### src/rtl/fetch_pkg.sv
// Shared types and defaults for the instruction-fetch stage.
package fetch_pkg;

  localparam int         INSTR_W_DEF   = 16;
  localparam logic [7:0] RESET_VEC_DEF = 8'h00;

  typedef enum logic {
    BOOT = 1'b0,
    RUN  = 1'b1
  } fetch_state_t;

  typedef struct packed {
    logic [INSTR_W_DEF-1:0] instr;
    logic [7:0]             pc;
  } fetch_entry_t;

  // The 8-bit PC wraps from FF back to 00.
  function automatic logic [7:0] pc_incr(input logic [7:0] pc);
    return pc + 8'd1;
  endfunction

endpackage

### src/rtl/fetch_fifo.sv
// Two-entry IF/ID buffer: push/pop/flush, head visible combinationally, no bypass.
module fetch_fifo #(
  parameter int DATA_W = 24
) (
  input  logic              CLK,
  input  logic              RST_n,
  input  logic              push,
  input  logic [DATA_W-1:0] push_data,
  input  logic              pop,
  input  logic              flush,
  output logic [1:0]        count,
  output logic [DATA_W-1:0] head
);

  logic [DATA_W-1:0] mem [2];
  logic              rd_ptr;
  logic              wr_ptr;
  logic              do_pop;

  assign do_pop = pop && (count != 2'd0);
  assign head   = mem[rd_ptr];

  always_ff @(posedge CLK or negedge RST_n) begin
    if (!RST_n) begin
      // NOTE: the storage is reset as well, so the head reads zero out of reset
      // instead of X; use <= only in clocked blocks so every read sees pre-edge values.
      mem[0] <= '0;
      mem[1] <= '0;
      rd_ptr <= 1'b0;
      wr_ptr <= 1'b0;
      count  <= 2'd0;
    end else if (flush) begin
      rd_ptr <= 1'b0;
      wr_ptr <= 1'b0;
      count  <= 2'd0;
    end else begin
      if (push) begin
        mem[wr_ptr] <= push_data;
        wr_ptr      <= ~wr_ptr;
      end
      if (do_pop) rd_ptr <= ~rd_ptr;
      count <= count + 2'(push) - 2'(do_pop);
    end
  end

  // The credit check upstream guarantees a full buffer is never written.
  push_into_full: assert property (@(posedge CLK) disable iff (!RST_n)
                                   !(push && count == 2'd2));

endmodule

### src/rtl/if_fetch_unit.sv
// Instruction-fetch control: drives the PC, issues imem reads, buffers
// returned instructions for decode and flushes everything on a redirect.
module if_fetch_unit
  import fetch_pkg::*;
#(
  parameter int         INSTR_W   = INSTR_W_DEF,
  parameter logic [7:0] RESET_VEC = RESET_VEC_DEF
) (
  input  logic               CLK,
  input  logic               RST_n,
  input  logic [7:0]         PC_cur,
  output logic [7:0]         PC_next,
  output logic               PC_en,
  output logic               Imem_rd,
  output logic [7:0]         Imem_addr,
  input  logic [INSTR_W-1:0] Imem_data,
  input  logic               Redirect,
  input  logic [7:0]         Redirect_target,
  input  logic               Stall,
  output logic               Id_valid,
  output logic [INSTR_W-1:0] Id_instr,
  output logic [7:0]         Id_pc
);

  fetch_state_t       state;
  logic               inflight;
  logic [7:0]         inflight_pc;
  logic [1:0]         count;
  logic [INSTR_W+7:0] head;
  logic [2:0]         occupancy;
  logic               pop;
  logic               push;
  logic               flush;
  logic               issue;

  assign Id_valid  = (count != 2'd0);
  assign Id_instr  = head[INSTR_W+7:8];
  assign Id_pc     = head[7:0];
  assign Imem_addr = PC_cur;

  assign pop   = Id_valid && !Stall;
  assign flush = (state == RUN) && Redirect;
  assign push  = inflight && !Redirect;

  // Entries that will be held after this cycle if nothing new is issued;
  // a new read is only allowed when its response is guaranteed a slot.
  assign occupancy = {1'b0, count} + {2'b00, inflight} - {2'b00, pop};
  assign issue     = (state == RUN) && !Redirect && (occupancy < 3'd2);

  always_comb begin
    // NOTE: every output gets a default before any branch, so no latch is inferred.
    PC_en   = 1'b0;
    PC_next = PC_cur;
    Imem_rd = 1'b0;
    if (RST_n) begin
      if (state == BOOT) begin
        PC_en   = 1'b1;
        PC_next = RESET_VEC;
      end else if (Redirect) begin
        PC_en   = 1'b1;
        PC_next = Redirect_target;
      end else if (issue) begin
        PC_en   = 1'b1;
        Imem_rd = 1'b1;
        PC_next = pc_incr(PC_cur);
      end
    end
  end

  always_ff @(posedge CLK or negedge RST_n) begin
    if (!RST_n) begin
      state       <= BOOT;
      inflight    <= 1'b0;
      inflight_pc <= 8'h00;
    end else begin
      state    <= RUN;
      inflight <= issue;
      if (issue) inflight_pc <= PC_cur;
    end
  end

  fetch_fifo #(
    .DATA_W (INSTR_W + 8)
  ) u_fifo (
    .CLK       (CLK),
    .RST_n     (RST_n),
    .push      (push),
    .push_data ({Imem_data, inflight_pc}),
    .pop       (pop),
    .flush     (flush),
    .count     (count),
    .head      (head)
  );

endmodule

### config.mk
export PLATFORM = asap7
export DESIGN_NAME = if_fetch_unit
export DESIGN_NICKNAME = d
export VERILOG_FILES = /design/src/rtl/fetch_pkg.sv /design/src/rtl/fetch_fifo.sv /design/src/rtl/if_fetch_unit.sv
export SDC_FILE = /design/constraint.sdc
export NUM_CORES = 1
export LEC_CHECK = 0
export ABC_AREA = 1
export BUFFER_PORTS_ARGS = -buffer_cell BUFx2_ASAP7_75t_R
export CAP_MARGIN = 25
export CELL_PAD_IN_SITES_DETAIL_PLACEMENT = 0
export CELL_PAD_IN_SITES_GLOBAL_PLACEMENT = 1
export CORE_ASPECT_RATIO = 1.75
export CORE_UTILIZATION = 40
export CORNER = WC
export CTS_BUF_LIST = BUFx4_ASAP7_75t_R BUFx8_ASAP7_75t_R
export DETAILED_ROUTE_END_ITERATION = 7
export HOLD_SLACK_MARGIN = 12.0
export PLACE_DENSITY = 0.78
export SLEW_MARGIN = 40
export SYNTH_ARGS = -nofsm -noshare
export SYNTH_HDL_FRONTEND = slang
export SYNTH_HIERARCHICAL = 1
export SYNTH_MINIMUM_KEEP_SIZE = 0
export SYNTH_SLANG_ARGS = --single-unit
### constraint.sdc
# times in ps, capacitances in fF
create_clock -name CLK -period 435 [get_ports CLK]
set_clock_uncertainty 10 [all_clocks]
set_input_delay 43.5 -clock CLK [delete_from_list [all_inputs] [get_ports CLK]]
set_output_delay 43.5 -clock CLK [all_outputs]
set_load 5 [all_outputs]
==> qor.yml <==
placed_design:
  dp_hpwl_um: 752.2
  detailedPlace.worstSlack_ps: 13.74
  portBuffers: 78
  dpl_cell_area_um2: 63.38
  gp_congestion: 0.5298
worst_setup_path:
  crit_buf_inv: 4
  path_max_fanout: 5
  cp_common_cell: "BUFx3"
  cp.required_ps: 382
  crit_type: "reg -> out"
  crit_chain: "INVx2, NOR2x2, AOI21x1, BUFx3, INVx3, OA21x2, OAI21x1, BUFx3"
  start_kind: "register"
  max_stage_delay_ps: 101
  critPathTopFamily: "buffers and inverters"
  arrival_ps: 446
  crit_path_end_kind: "output port"
  slowest_stage: "DFFASRHQNx1"
min_path:
  worstHoldPathType: "in -> reg"
run_status:
  outcome: "complete, but fails checks"
  failed_checks: "negative setup slack"
floorplanning:
  core-area_um2: 131.5
  rows: 56
  io_pins: 79
  fp.dieH_um: 17.30
  die-area_um2: 185.8
  die_w_um: 10.74
  initial_core_util_pct: 40.69
timing:
  fin_crit_ps: 499.5
  fin_setup_tns_ps: -507.7
  worst_pin_slew_ps: 165.2
  relSlewSlack_pct: 48.38
  setup_viol: 10
  post-route-period-util_pct: 114.8
  max_freq_ghz: 2.002
  hold_viol: 0
  report.final.slew_viol_count: 0
  layout_setup_ws_ps: -64.53
  rsz0062_at_grt: "yes"
  whs_ps: 21.22
layout:
  final_common_cell: "BUFx2"
  multi_input_area_um2: 25.08
  seq_area_um2: 23.50
  final_cell_mix: "BUFx2 (117), NOR2x1 (68), TIEHIx1 (63)"
  area_growth_pct: 30.72
  final_net_count: 600
  layout-drive-gt1-share_pct: 43.84
  fill_cells: 716
  final_util_pct: 53.19
  n_antenna_cell: 0
  stdcell_area_um2: 69.93
synth:
  synth_area_um2: 53.49
  synth_top_area_share_pct: 43.94
  ys_seq_elements: 62
  synth_top_area_cell: "DFFASRHQNx1"
  synth.avg_cell_area_um2: 0.1454
  netlist_instances: 368
  synthDistinctLibCells: 30
  yosysSeqAreaShare_pct: 43.94
  ys.warnings.count: 33
  synth_area_leaders: "DFFASRHQNx1 (44%), NOR2x1 (11%), AOI21x1 (10%)"
power_and_ir_drop:
  power_density_mw_per_mm2: 11090
  leakage_nw: 660.0
  irDropWorstVdd_mv: 2.654
global_route:
  grt_max_degree: 59
  track_usage_pct: 7.223
  grt_first_pass_wirelength_mm: 1.722
  grt-ovfl-total: 0
  first_global_vias: 3809
detailed_routing:
  drt-total-wl_mm: 1.065
  first_pass_iters: 4
  wirelength_m2_um: 356
  wl_per_cell_um: 1.566
  drt_iter0_drc: 94
  detail-route-antenna-nets: 0
  num_vias: 3797
  vias_per_cell: 5.584
  dr_wl_m3_um: 593
  wl_m4_um: 75
  drcViolationCount: 0
clock_network:
  cts-root-buf: "BUFx4"
  cts_max_path_buffers: 2
  clk_latency_ps: 87
  numCtsBuffers: 9
  cts_tree: "built"
  path_clk_slew_ps: 29
  cts_sinks: 62
  cts_max_level: 3
run:
  cap_viol_max_count: 0
through the flow:
step | total power (W) | std cells
2_1_floorplan | 0.0005803 | 429
3_3_place_gp | 0.0006535 | 608
3_5_place_dp | 0.0006585 | 608
4_1_cts | 0.0007635 | 676
5_1_grt | 0.0008043 | 680
6_report | 0.0007751 | 680
layer usage:
layer  track usage (%)  part of all wire [%]  up-vias
M6                   0                     0        0
M2               13.71                    33     2070
M5               2.713                   3.7        0
M1                   -                     -     1512
M4               2.386                   7.0       44
M3               16.19                    56      171
M7                   0                     0        -
cells in the mapped netlist:
cell         instances
TIEHIx1              2
DFFASRHQNx1         62
NAND2x1             10
OR2x2                1
OAI21x1              8
AND2x2              27
BUFx3                4
AOI211x1             1
AND2x4               2
AOI21x1             48
AND4x1               1
OA21x2               3
NAND2x2              3
NOR2x1              69
OR3x1                1
INVx4                1
NOR2x2               4
BUFx6f               6
INVx2                4
AND3x4               2
AND3x1               2
NAND3x1              3
BUFx2               12
OA31x2               1
BUFx12f              5
AO21x2              30
INVx1               22
BUFx4f               1
INVx3                1
AO21x1              32
cell type report:
type	count	area share, %
well taps	112	4.671
inverters	28	2.023
clock buffers	11	1.814
flip-flops and latches	62	33.61
multi-input cells	248	35.86
clock inverters	4	0.3753
repair buffers	152	17.70
tie cells	63	3.941
power breakdown:
part / switching [W] / internal, W / total (W)
combinational: 0.000221 / 0.000203 / 0.000424
clock: 0.0000448 / 0.0000435 / 0.0000883
sequential: 0.0000468 / 0.000216 / 0.000263
total: 0.000312 / 0.000462 / 0.000775
tightest hold or removal path, delay by kind of cell:
| kind | cells | cell delay, ps |
|---|---|---|
| AND/OR/NAND/NOR | 2 | 33 |
| AO/OA/AOI/OAI | 1 | 13 |
| buffers and inverters | 3 | 53 |
path summary, 6_finish.rpt:
kind,cells after the start,slack [ps],start,to
max in group asynchronous,4,281,RST_n,u_fifo/mem[23]
min in group asynchronous,4,37,RST_n,inflight_pc[6]
worst max-delay path,8,-65,u_fifo/count[1],PC_next[0]
worst max register to register,11,4,u_fifo/count[1],u_fifo/count[1]
worst min-delay path,6,21,Redirect,u_fifo/count[1]
worst min register to register,1,75,inflight_pc[1],inflight_pc[1]
state kept, by name (all words and copies together) (netlist names):
name,flops
u_fifo/rd_ptr,1
u_fifo/count,2
u_fifo/wr_ptr,1
inflight_pc,8
inflight,1
u_fifo/mem,48
state,1
cells by family after synthesis:
logic type      after synthesis  synth area share, %
simple gates                125                22.29
flops                        62                43.94
buf+inv                      56                9.131
compound gates              123                24.48
other cells                   2               0.1635
repair_timing:
item	in CTS	in global routing
hold buffers	47	1
hold endpoints to repair	43	1
endpoints found under the setup margin	34	15
gates resized for setup	22	18
gates cloned	0	2
pin swaps	8	11
setup buffers	6	1
No activity file was read; power rests on OpenSTA's default activity.
